`config.mk`:
```
export PLATFORM = ihp-sg13g2
export DESIGN_NAME = mult_seq_ctrl
export DESIGN_NICKNAME = d
export VERILOG_FILES = /design/src/rtl/mult_seq_ctrl.sv
export SDC_FILE = /design/constraint.sdc
export NUM_CORES = 1
export LEC_CHECK = 0
export ABC_AREA = 1
export BUFFER_PORTS_ARGS = -buffer_cell sg13g2_buf_2
export CAP_MARGIN = 30
export CORE_MARGIN = 20
export CORE_UTILIZATION = 50
export CTS_BUF_LIST = sg13g2_buf_4 sg13g2_buf_8 sg13g2_buf_16
export CTS_CLUSTER_SIZE = 6
export DETAILED_ROUTE_END_ITERATION = 10
export PLACE_DENSITY = 0.71
export SLEW_MARGIN = 20
export SYNTH_ARGS = -nofsm -noshare
export SYNTH_HDL_FRONTEND = slang
export SYNTH_SLANG_ARGS = --single-unit
```
`constraint.sdc`:
```
create_clock -name clk -period 2.1 [get_ports clk]
set_input_delay 0.42 -clock clk [delete_from_list [all_inputs] [get_ports clk]]
set_output_delay 0.42 -clock clk [all_outputs]
set_load 0.01 [all_outputs]
```
`src/rtl/mult_seq_ctrl.sv`:
```
// Sequential signed 16x16 multiplier controller: reads operand pairs from a byte memory,
// multiplies them with a radix-2 Booth datapath and writes the 32-bit products back.
module mult_seq_ctrl #(
    parameter int NUM_PAIRS = 16,
    parameter int SRC_BASE  = 0,
    parameter int DST_BASE  = 64
) (
    input  logic       clk,
    input  logic       reset,
    input  logic       start,
    output logic       done,
    output logic       busy,
    output logic [7:0] mem_addr,
    input  logic [7:0] mem_rd_data,
    output logic       mem_wr_en,
    output logic [7:0] mem_wr_data
);

    typedef enum logic [2:0] {
        IDLE,
        LOAD,
        MULT,
        STORE,
        DONE
    } state_t;

    localparam logic [7:0] SRC  = 8'(SRC_BASE);
    localparam logic [7:0] DST  = 8'(DST_BASE);
    localparam logic [5:0] LAST = 6'(NUM_PAIRS - 1);

    state_t      state, state_next;
    logic [3:0]  cnt;
    logic [5:0]  k;
    logic [15:0] a_reg, b_reg;
    logic [16:0] acc;
    logic [15:0] lo;
    logic        q1;
    logic [16:0] m_ext, sum;
    logic [31:0] product;
    logic [7:0]  pair_off;

    assign product  = {acc[15:0], lo};
    assign pair_off = {k, 2'b00};

    // One Booth step; the 17-bit accumulator absorbs the -32768 operand without overflow.
    always_comb begin
        m_ext = {b_reg[15], b_reg};
        sum   = acc;
        case ({lo[0], q1})
            2'b01:   sum = acc + m_ext;
            2'b10:   sum = acc - m_ext;
            default: sum = acc;
        endcase
    end

    always_ff @(posedge clk or negedge reset) begin
        if (!reset) state <= IDLE;
        else        state <= state_next;
    end

    always_comb begin
        state_next  = state;
        busy        = 1'b0;
        done        = 1'b0;
        mem_wr_en   = 1'b0;
        mem_addr    = 8'h00;
        mem_wr_data = 8'h00;
        case (state)
            IDLE: begin
                if (start) state_next = LOAD;
            end
            LOAD: begin
                busy     = 1'b1;
                mem_addr = SRC + pair_off + {6'b0, cnt[1:0]};
                if (cnt == 4'd3) state_next = MULT;
            end
            MULT: begin
                busy = 1'b1;
                if (cnt == 4'd15) state_next = STORE;
            end
            STORE: begin
                busy      = 1'b1;
                mem_wr_en = 1'b1;
                mem_addr  = DST + pair_off + {6'b0, cnt[1:0]};
                case (cnt[1:0])
                    2'd0:    mem_wr_data = product[31:24];
                    2'd1:    mem_wr_data = product[23:16];
                    2'd2:    mem_wr_data = product[15:8];
                    default: mem_wr_data = product[7:0];
                endcase
                if (cnt == 4'd3) state_next = (k == LAST) ? DONE : LOAD;
            end
            DONE: begin
                done = 1'b1;
                if (start) state_next = LOAD;
            end
            default: state_next = IDLE;
        endcase
    end

    // Step counter restarts on every state change; pair index advances only after a store.
    always_ff @(posedge clk or negedge reset) begin
        if (!reset) begin
            cnt   <= 4'd0;
            k     <= 6'd0;
            a_reg <= 16'h0000;
            b_reg <= 16'h0000;
            acc   <= 17'h00000;
            lo    <= 16'h0000;
            q1    <= 1'b0;
        end else begin
            if (state_next != state) cnt <= 4'd0;
            else if (busy)           cnt <= cnt + 4'd1;
            else                     cnt <= 4'd0;

            if ((state == IDLE || state == DONE) && start)
                k <= 6'd0;
            else if (state == STORE && cnt == 4'd3 && k != LAST)
                k <= k + 6'd1;

            if (state == LOAD) begin
                case (cnt[1:0])
                    2'd0: a_reg[15:8] <= mem_rd_data;
                    2'd1: a_reg[7:0]  <= mem_rd_data;
                    2'd2: b_reg[15:8] <= mem_rd_data;
                    default: begin
                        b_reg[7:0] <= mem_rd_data;
                        acc        <= 17'h00000;
                        lo         <= a_reg;
                        q1         <= 1'b0;
                    end
                endcase
            end else if (state == MULT) begin
                acc <= {sum[16], sum[16:1]};
                lo  <= {sum[0], lo[15:1]};
                q1  <= lo[0];
            end
        end
    end

endmodule

```
* After elaboration in Yosys (flattened, before gate mapping)
Cells that the tools add are included.
** Operators by class
- Muxes and demuxes :: 26
- Equality and inequality tests :: 14
- Add/sub/neg operators :: 7
- Bitwise gates (word level) :: 1
- Reduce and logical (&&, ||, !) cells :: 16
** Operators by type and width (number)
- $mux 17 :: 3
- $mux 16 :: 3
- $pmux 17 s2 :: 1
- $pmux 8 s3 :: 1
- $add 17x17->17 :: 1
- $sub 17x17->17 :: 1
- $add 8x2->8 :: 2
- $pmux 8 s2 :: 1
- $mux 3 :: 5
- $mux 6 :: 2
- $pmux 3 s4 :: 1
- $reduce_and 2->1 :: 5
- $add 7x8->8 const A :: 1
- $mux 4 :: 2
- $mux 8 :: 1
- $add 6x1->6 const B :: 1
- $eq 3x2->1 const B :: 2
- $eq 6x4->1 const B :: 1
- $mux 1 :: 6
- $ne 6x4->1 const B :: 1
- $reduce_or 3->1 :: 2
- $add 4x1->4 const B :: 1
- $eq 2x1->1 const B :: 2
- $eq 2x2->1 const B :: 2
- other kinds (13) :: 16
** Word-level totals
- Flip-flop bits (word level) :: 79
- Output and inout bits :: 19
- Logic and storage cells :: 74
- Bits of input ports :: 11

* Longest topological paths before layout
Gate-level depths: netlist of the first run.
- Word-level depth :: 6
- Mapped depth :: 24
- Depth with buffers taken out :: 24

* Worst setup path after synthesis of the first run
OpenSTA, ideal clock, no wires.
- Path kind :: register to register
- Start :: reg b_reg[1]
- End :: reg acc[14]
- Arrival :: 1.725 ns
- Library setup time :: 0.121 ns
- Clock period less this slack :: 1.847 ns
- Cell stages (with the launch flop) :: 22
- Data required time :: 1.979 ns
- Buffers on the path :: 0
- Path slack :: 0.253 ns
- Cells stage by stage :: dfrbpq_1 inv_2 nand4_1 nand2b_1 nor2_2 nand3_1 nor2_2 a21oi_2 inv_1 nand2_2 a21oi_2 o21ai_1 xnor2_1 inv_1 nand2_1 nor2b_1 nand3_1 nand2_2 nand2_2 nand2_2 nand3_1 a21oi_2
** On the way
- Word-level cells in the longest chain between the ends :: 4
- Elaborated cells between the ends (all ways) :: 5
- Classes of those cells :: 2 x add/sub; 3 x mux
** Ends and longest elaborated chain
- start: declaration :: line 34 : logic [15:0] a_reg, b_reg;
- start signal: assignment :: line 127 : b_reg[7:0] <= mem_rd_data;
- $sub 17x17->17 / $add 17x17->17 (equally long branches) :: line 51, 50
- $pmux 17 s2 (*) :: line 49 : case ({lo[0], q1})
- $mux 17 (*) :: line 133 : end else if (state == MULT) begin
- $mux 17 (*) :: line 121 : if (state == LOAD) begin
- end signal: assignment :: line 134 : acc <= {sum[16], sum[16:1]};
- end: declaration :: line 35 : logic [16:0] acc;
Every way passes the cells marked *; elsewhere a longest branch is shown, timed or not. The select of a mux whose other input is x is not followed.
A chain may end at the register's enable or synchronous reset.

* Worst setup path after layout of the first run
Ends and elaborated chain as after synthesis.

==> results.py, run 1 <==
metrics = {
    "outcome": {
        "status": "finished with violations",
        "violations": "fanout limit, setup timing",
    },
    "drt": {
        "drc": 0,
        "antenna_left": 0,
        "wl_metal3_mm": 7.680,
        "firstDrtPassIters": 4,
        "vias_per_cell": 6.106,
        "dr_total_vias": 4738,
        "metal2Wirelength_mm": 9.118,
        "routedWlPerCell_um": 23.67,
        "wl_mm": 18.37,
        "metal4RoutedLength_mm": 1.567,
        "drtIter0Drc": 297,
    },
    "placed_design": {
        "post_dp_cell_area_um2": 8780,
        "port_buffers": 29,
        "gp_congestion": 0.4985,
        "dp_slack_ns": 0.003581,
        "place_hpwl_mm": 12.82,
    },
    "finish": {
        "fillerInstances": 804,
        "antenna_cells": 0,
        "drive_above_1_share_pct": 14.95,
        "layout_commonest_cell": "buf_1",
        "design_area_um2": 10330,
        "syn_to_final_growth_pct": 24.15,
        "final_cell_mix": "buf_1, nand2_1, dfrbpq_1",
        "finalNetCount": 787,
    },
    "die": {
        "n_tap_cell": 0,
        "die_area_um2": 28570,
        "dieWidth_um": 169.0,
        "initial_utilization_pct": 51.88,
        "row_count": 33,
        "design.core.area_um2": 16050,
        "ioPinCount": 30,
        "fp.dieH_um": 169.0,
    },
    "critical_path": {
        "cp.required_ns": 2.43,
        "worstPathMaxFanout": 4,
        "endpoint_kind": "flip-flop",
        "criticalPathCategory": "flip-flop to flip-flop",
        "crit_path_start_kind": "flip-flop",
        "worstPathArrival_ns": 2.63,
    },
    "global_routing": {
        "grt_max_degree": 17,
        "grt_use_metal3_pct": 12.94,
        "grt_overflow": 0,
        "grt_use_metal2_pct": 22.22,
        "antenna_found_initial": 0,
        "grt_pass1_vias": 4549,
        "grt_use_total_pct": 8.669,
        "grt_pass1_wl_mm": 28.36,
        "gr-usage-metal4_pct": 0.7390,
        "grt-busiest-layer": "Metal2",
    },
    "clock_tree": {
        "cts_tree": "built",
        "cts.path.max_buffers": 2,
        "clock_sinks": 78,
        "cts_buffers": 17,
        "clk_pin_slew_ns": 0.03,
        "htree_levels": 4,
        "root_buffer": "buf_4",
        "clk_latency_ns": 0.46,
    },
    "synthesis": {
        "syn_nets": 616,
        "yosys-top-cells-area": "dfrbpq_1, o21ai_1, nand2_1",
        "synth_xor_area_share_pct": 3.139,
        "yosysWarnings": 1,
        "synthSimpleGateAreaFrac_pct": 25.18,
        "synth_comb_area_leader": "simple AND/OR/NAND/NOR gates",
        "yosysTopAreaCellShare_pct": 45.91,
        "seq_area_frac_synth_pct": 45.91,
        "netlist_area_um2": 8324,
        "syn-instance-count": 605,
        "synth_compound_area_share_pct": 18.06,
        "yosys-mux-area-fraction_pct": 0,
        "syn_avg_cell_area_um2": 13.76,
        "ys_ff_latch": 78,
        "yosysTopAreaCell": "dfrbpq_1",
        "synthDistinctLibCells": 27,
    },
    "min_path": {
        "min_path_type": "input port to flip-flop",
    },
    "sta": {
        "slew_headroom_pct": 84.04,
        "max_freq_mhz": 435.7,
        "hold_violations": 0,
        "setup_ws_ns": -0.1950,
        "fin_hold_ws_ns": 0.1429,
        "clock_skew_ns": 0.006233,
        "finalCriticalPeriod_ns": 2.295,
        "rsz0062_at_grt": "true",
        "setup_violations": 7,
        "tightestPinTransition_ns": 0.4001,
        "drv_fanout": 1,
        "slew_viol_final": 0,
        "fin_crit_sh_pct": 109.3,
    },
    "run": {
        "maxCapViolCount": 0,
    },
}
==> critical path, stage by stage, from the launching register on <==
cell and delay, ns:
dfrbpq_2 0.21, inv_4 0.03, nand4_1 0.13, nand2b_2 0.14, buf_2 0.08, nor2_2 0.08, nor2_2 0.07, a21oi_2 0.08
xnor2_1 0.17, xnor2_1 0.18, nand3_1 0.15, nand2_2 0.05, nand3_1 0.11, nand2_2 0.06, nand3_1 0.12, nand2_2 0.06
nand3_1 0.11, nand2_2 0.06, nand2_2 0.07, nand2_2 0.04, nand3_1 0.09, a21oi_2 0.07
==> timing repair <==
| item | in CTS | in global routing |
|---|---|---|
| pin swaps | 12 | 31 |
| gates resized for setup | 5 | 32 |
| setup endpoints to repair | 5 | 14 |
| hold buffers | 0 | 0 |
| setup buffers | 75 | 37 |
==> stage by stage <==
step / setup TNS, ns / utilization (%) / instances
2_1_floorplan: 0 / - / 605
3_3_place_gp: 0 / 54.72 / 664
3_5_place_dp: 0 / 54.72 / 664
4_1_cts: -0.009222 / 62.92 / 758
5_1_grt: -2.250 / 64.41 / 776
6_report: -0.7851 / 64.41 / 776
==> cell usage after synthesis (all sizes together) <==
cell    instances
xor2            2
buf            21
a22oi          30
and2            1
xnor2          16
nand4           2
dfrbpq         78
nor2           62
nand3b          9
nand2         108
nor3           15
a21oi          46
nand3          23
inv            82
nor2b          11
a21o            4
nand2b         21
o21ai          74
==> area by class of cell <==
cell class,count,area [um2],share of cell area (%)
clock buffers,17,740.3,7.163
clock inverters,2,10.89,0.1053
inverters,82,477.2,4.617
multi-input cells,424,3925,37.97
flip-flops and latches,78,3827,37.03
repair buffers,173,1355,13.11
==> final timing paths <==
kind / startpoint / to / slack (ns) / cells past startpoint
min in group asynchronous: reset / b_reg[13] / 0.19 / 1
max in group asynchronous: reset / lo[0] / 1.35 / 3
worst max-delay path: b_reg[1] / acc[14] / -0.20 / 21
worst min register to register: a_reg[13] / a_reg[13] / 0.29 / 2
worst min-delay path: mem_rd_data[6] / b_reg[6] / 0.14 / 3
worst max register to register: b_reg[1] / acc[14] / -0.20 / 21
==> per-layer routing <==
layer   vias to the layer above  part of all wire (%)
Metal5                        -                     0
Metal4                        0                   8.5
Metal3                      235                    42
Metal2                     2115                    50
Metal1                     2388                     -
==> kinds of logic after synthesis <==
| family | after synthesis |
|---|---|
| compound gates | 154 |
| xor+xnor | 18 |
| buf+inv | 103 |
| flops | 78 |
| simple gates | 252 |
Power of run 1 is left out: the tool's default activity adds up to more than one toggle a clock period on the data nets, which glitch-free logic cannot reach.
==> inputs of run 2 (changes only) <==
CORE_UTILIZATION = 35   (was 50)
PLACE_DENSITY = 0.53   (was 0.71)
TNS_END_PERCENT = 50   (was default)
==> run 2 against run 1 <==
Net effect:
- final cell count down 6.7%
- largest cell class unchanged
- critical path depth unchanged
- clock skew down 0.0024 ns
- critical endpoint unchanged
- first-iteration DRC count down 25%
- the run still ends with fanout limit, setup timing unresolved
- worst hold slack better by 0.14 ns
- register-to-register slack better by 0.13 ns
- die area up 32%
==> results.py, run 2 (synthesis gave the netlist of run 1 again) <==
metrics = {
    "outcome": {
        "status": "finished with violations",
        "violations": "fanout limit, setup timing",
    },
    "critical_path": {
        "critPathSlowestCell": "dfrbpq_2",
        "criticalPathCategory": "flip-flop to flip-flop",
        "critical_path.cell_chain": "inv_4 -> nand4_1 -> nand2b_1 -> nor2_2 -> nor2_2 -> a21oi_2 -> xnor2_1 -> buf_1 -> xnor2_1 -> nand3_1 -> nand2_2 -> nand3_1 -> nand2_2 -> nand3_1 -> nand2_2 -> nand3_1 -> nand2_2 -> nand2_2 -> nand2_2 -> nand3_1 -> a21oi_2",
        "endpoint_kind": "flip-flop",
        "r2r_slack_ns": -0.06,
        "crit_path_start_kind": "flip-flop",
        "r2r-start": "b_reg[0]",
        "crit_top_cell": "nand2_2",
        "worstPathArrival_ns": 2.34,
        "reg2reg_to": "acc[14]",
        "worstPathMaxFanout": 4,
        "r2r_cells": 21,
        "cp.required_ns": 2.27,
        "slowest_delay_ns": 0.19,
    },
    "finish": {
        "antenna_cells": 0,
        "drive_above_1_share_pct": 13.67,
        "fillerInstances": 1467,
        "layout_commonest_cell": "buf_1",
        "final_cells": 724,
        "finalNetCount": 735,
        "fin_util_pct": 42.63,
        "final_cell_mix": "buf_1, nand2_1, inv_1",
        "syn_to_final_growth_pct": 18.92,
    },
    "sta": {
        "max_freq_mhz": 462.5,
        "slew_headroom_pct": 83.32,
        "clock_skew_ns": 0.003864,
        "finalCriticalPeriod_ns": 2.162,
        "rsz0062_at_grt": "true",
        "tightestPinTransition_ns": 0.4183,
        "fin_hold_ws_ns": 0.2866,
        "setup_ws_ns": -0.06198,
        "slew_viol_final": 0,
        "drv_fanout": 1,
        "setup_violations": 3,
        "hold_violations": 0,
        "fin_crit_sh_pct": 103.0,
    },
    "clock_tree": {
        "clk_latency_ns": 0.30,
        "clock_sinks": 78,
        "cts_buffers": 17,
        "cts.path.max_buffers": 2,
        "clk_pin_slew_ns": 0.03,
        "cts_tree": "built",
        "holdBufCountCts": 0,
        "htree_levels": 4,
        "root_buffer": "buf_8",
    },
    "drt": {
        "wl_metal3_mm": 8.030,
        "firstDrtPassIters": 5,
        "routedWlPerCell_um": 23.88,
        "dr_total_vias": 4316,
        "metal2Wirelength_mm": 8.683,
        "vias_per_cell": 5.961,
        "drtIter0Drc": 224,
        "wl_mm": 17.29,
        "antenna_left": 0,
        "drc": 0,
        "metal4RoutedLength_um": 574,
    },
    "global_routing": {
        "grt_use_total_pct": 6.407,
        "grt_pass1_vias": 4290,
        "grt_pass1_wl_mm": 26.91,
        "grt_max_degree": 17,
        "antenna_found_initial": 0,
        "grt_overflow": 0,
    },
    "die": {
        "ioPinCount": 30,
        "initial_utilization_pct": 35.84,
        "design.core.area_um2": 23220,
        "row_count": 40,
        "fp.dieH_um": 194.2,
        "die_area_um2": 37720,
        "n_tap_cell": 0,
        "dieWidth_um": 194.2,
    },
    "placed_design": {
        "dp_slack_ns": 0.01849,
        "gp_congestion": 0.4866,
        "dp_cells": 675,
        "port_buffers": 29,
        "place_hpwl_mm": 13.61,
    },
    "min_path": {
        "worstHoldStart": "a_reg[3]",
        "hold_depth": 2,
        "min_path_type": "flip-flop to flip-flop",
        "holdPathEnd": "a_reg[3]",
    },
    "run": {
        "maxCapViolCount": 0,
    },
}
run 2: how the worst max path moves through the flow:
stage | from | to | slack [ns] | cells past startpoint
2_1_floorplan | b_reg[1] | acc[14] | 0.25 | 21
3_3_place_gp | b_reg[0] | acc[14] | 0.05 | 20
3_5_place_dp | b_reg[0] | acc[14] | 0.02 | 21
4_1_cts | b_reg[0] | acc[13] | -0.02 | 20
5_1_grt | b_reg[0] | acc[13] | -0.23 | 21
6_report | b_reg[0] | acc[14] | -0.06 | 21
run 2: critical path: cells and delay by family, from the launching register on:
family / cells / cell delay, ns
simple gates: 15 / 1.29
buf+inv: 2 / 0.15
xor+xnor: 2 / 0.25
flops: 1 / 0.19
compound gates: 2 / 0.13
run 2: area by class of cell:
cell class              count  area [um2]  area share, %
multi-input cells         424        3896          39.35
flip-flops and latches     78        3827          38.65
repair buffers            121       950.7          9.604
clock buffers              17       749.3          7.570
inverters                  82       466.3          4.710
clock inverters             2       10.89         0.1100
run 2: layer usage:
layer / GRT usage (%) / share of wire, % / vias up
Metal5: 0 / 0 / -
Metal4: 0 / 3.3 / 0
Metal2: 15.48 / 50 / 1939
Metal3: 10.66 / 46 / 88
Metal1: - / - / 2289
run 2: timing repair:
item / in CTS / in global routing
gates resized for setup: 0 / 14
setup buffers: 15 / 20
setup endpoints to repair: 1 / 10
pin swaps: 7 / 12
run 2: per-stage QoR:
| stage | area, um2 | setup TNS [ns] |
|---|---|---|
| 6_report | 9899 | -0.08934 |
| 3_5_place_dp | 8874 | 0 |
| 5_1_grt | 9899 | -0.8645 |
| 3_3_place_gp | 8874 | 0 |
| 2_1_floorplan | 8324 | 0 |
| 4_1_cts | 9743 | -0.03517 |
Power of run 2 is left out for the same reason.
==> inputs of run 3 (changes only) <==
CORE_MARGIN = default   (was 20)
==> run 3 against run 2 <==
Net effect:
- the run still ends with fanout limit, setup timing unresolved
- global-route usage rose by 0.34 points
- worst hold slack got worse by 0.0012 ns
- register-to-register slack better by 0.03 ns
- maximum frequency increased by 1.5%
- non-clock buffer count fell by 1
- clock skew shrank 0.0014 ns
- worst setup slack better by 0.031 ns
- final area about the same
- count of clock-buffer cells in the layout stayed put
- critical path depth shrank 1
- wire length down 0.24%
==> results.py, run 3 (synthesis gave the netlist of run 1 again) <==
metrics = {
    "outcome": {
        "status": "finished with violations",
        "violations": "fanout limit, setup timing",
    },
    "clock_tree": {
        "cts.path.max_buffers": 2,
        "cts_buffers": 17,
        "clk_latency_ns": 0.30,
        "cts_tree": "built",
        "clock_sinks": 78,
        "holdBufCountCts": 0,
        "clk_pin_slew_ns": 0.03,
        "root_buffer": "buf_8",
        "htree_levels": 4,
    },
    "sta": {
        "drv_fanout": 1,
        "rsz0062_at_grt": "true",
        "fin_crit_sh_pct": 101.5,
        "clock_skew_ns": 0.002453,
        "setup_violations": 2,
        "tightestPinTransition_ns": 0.4223,
        "finalCriticalPeriod_ns": 2.131,
        "fin_hold_ws_ns": 0.2854,
        "max_freq_mhz": 469.3,
        "hold_violations": 0,
        "slew_headroom_pct": 83.16,
        "setup_ws_ns": -0.03079,
        "slew_viol_final": 0,
    },
    "drt": {
        "firstDrtPassIters": 4,
        "routedWlPerCell_um": 23.85,
        "drtIter0Drc": 174,
        "dr_total_vias": 4275,
        "antenna_left": 0,
        "wl_mm": 17.25,
        "vias_per_cell": 5.913,
        "drc": 0,
    },
    "critical_path": {
        "worstPathArrival_ns": 2.31,
        "endpoint_kind": "flip-flop",
        "worstPathMaxFanout": 2,
        "crit_path_start_kind": "flip-flop",
        "criticalPathCategory": "flip-flop to flip-flop",
        "cp.required_ns": 2.27,
    },
    "finish": {
        "final_cells": 723,
        "multiInputGateArea_um2": 3890,
        "final_cell_mix": "nand2_1, buf_1, inv_1",
        "fillerInstances": 1483,
        "design_area_um2": 9907,
        "fin_util_pct": 42.66,
        "finalNetCount": 734,
        "drive_above_1_share_pct": 14.38,
        "syn_to_final_growth_pct": 19.01,
        "final-seq-area_um2": 3828,
        "layout_commonest_cell": "nand2_1",
        "antenna_cells": 0,
    },
    "die": {
        "die_area_um2": 35800,
        "n_tap_cell": 0,
        "row_count": 40,
        "fp.dieH_um": 189.2,
        "initial_utilization_pct": 35.84,
        "dieWidth_um": 189.2,
        "design.core.area_um2": 23220,
        "ioPinCount": 30,
    },
    "global_routing": {
        "grt_use_total_pct": 6.749,
        "grt_pass1_vias": 4388,
        "grt_pass1_wl_mm": 27.60,
        "antenna_found_initial": 0,
        "grt_overflow": 0,
        "grt_max_degree": 17,
    },
    "placed_design": {
        "post_dp_cell_area_um2": 8876,
        "port_buffers": 29,
        "place_hpwl_mm": 13.53,
        "gp_congestion": 0.4802,
        "dp_cells": 675,
    },
    "run": {
        "maxCapViolCount": 0,
    },
    "min_path": {
        "min_path_type": "flip-flop to flip-flop",
    },
}
[run 3: cell types whose count changed in the layout (fill, tap and decap cells not counted), sizes merged]
cell / before / now
buf: 138 / 137
[run 3: path summary, 6_finish.rpt]
path / from / to / slack, ns / cells after the start
worst max-delay path: b_reg[3] / acc[14] / -0.03 / 20
worst min-delay path: a_reg[5] / a_reg[5] / 0.29 / 2
worst max register to register: b_reg[3] / acc[14] / -0.03 / 20
worst min register to register: a_reg[5] / a_reg[5] / 0.29 / 2
max in group asynchronous: reset / acc[2] / 1.16 / 3
min in group asynchronous: reset / lo[12] / 0.37 / 1
[run 3: worst max-delay path: stages, from the launching register on]
cell and delay (ns):
dfrbpq_2 0.20, inv_4 0.03, nand4_1 0.14, nand2b_1 0.15, nor2_2 0.10, nor2_2 0.06, a21oi_2 0.07, xnor2_1 0.16
xnor2_1 0.16, nand3_1 0.16, nand2_2 0.05, nand3_1 0.11, nand2_2 0.06, nand3_1 0.12, nand2_2 0.06, nand3_1 0.11
nand2_2 0.06, nand2_2 0.06, nand2_2 0.03, nand3_1 0.08, a21oi_2 0.07
[run 3: cell type report]
type / instances / share of cell area (%)
multi-input combinational: 424 / 39.27
sequential: 78 / 38.64
timing repair buffer: 120 / 9.652
clock buffer: 17 / 7.564
inverter: 82 / 4.762
clock inverter: 2 / 0.1099
[run 3: through the flow]
step / TNS (ns) / setup slack [ns]
2_1_floorplan: 0 / 0.2531
3_3_place_gp: 0 / 0.05417
3_5_place_dp: -0.02265 / -0.02054
4_1_cts: 0 / 0.003032
5_1_grt: -0.7743 / -0.2214
6_report: -0.03789 / -0.03079
[run 3: timing repair]
| item | 4_1_cts | 5_1_grt |
|---|---|---|
| resized for setup | 5 | 16 |
| pin swaps | 10 | 23 |
| setup buffers | 24 | 16 |
| setup endpoints to repair | 2 | 15 |
[run 3: per-layer routing]
layer | wire length [um] | part of all wire (%) | global-route usage (%)
Metal5 | 0 | 0 | 0
Metal4 | 380 | 2.2 | 0
Metal3 | 8104 | 47 | 11.25
Metal2 | 8762 | 51 | 16.26
Power of run 3 is left out for the same reason.
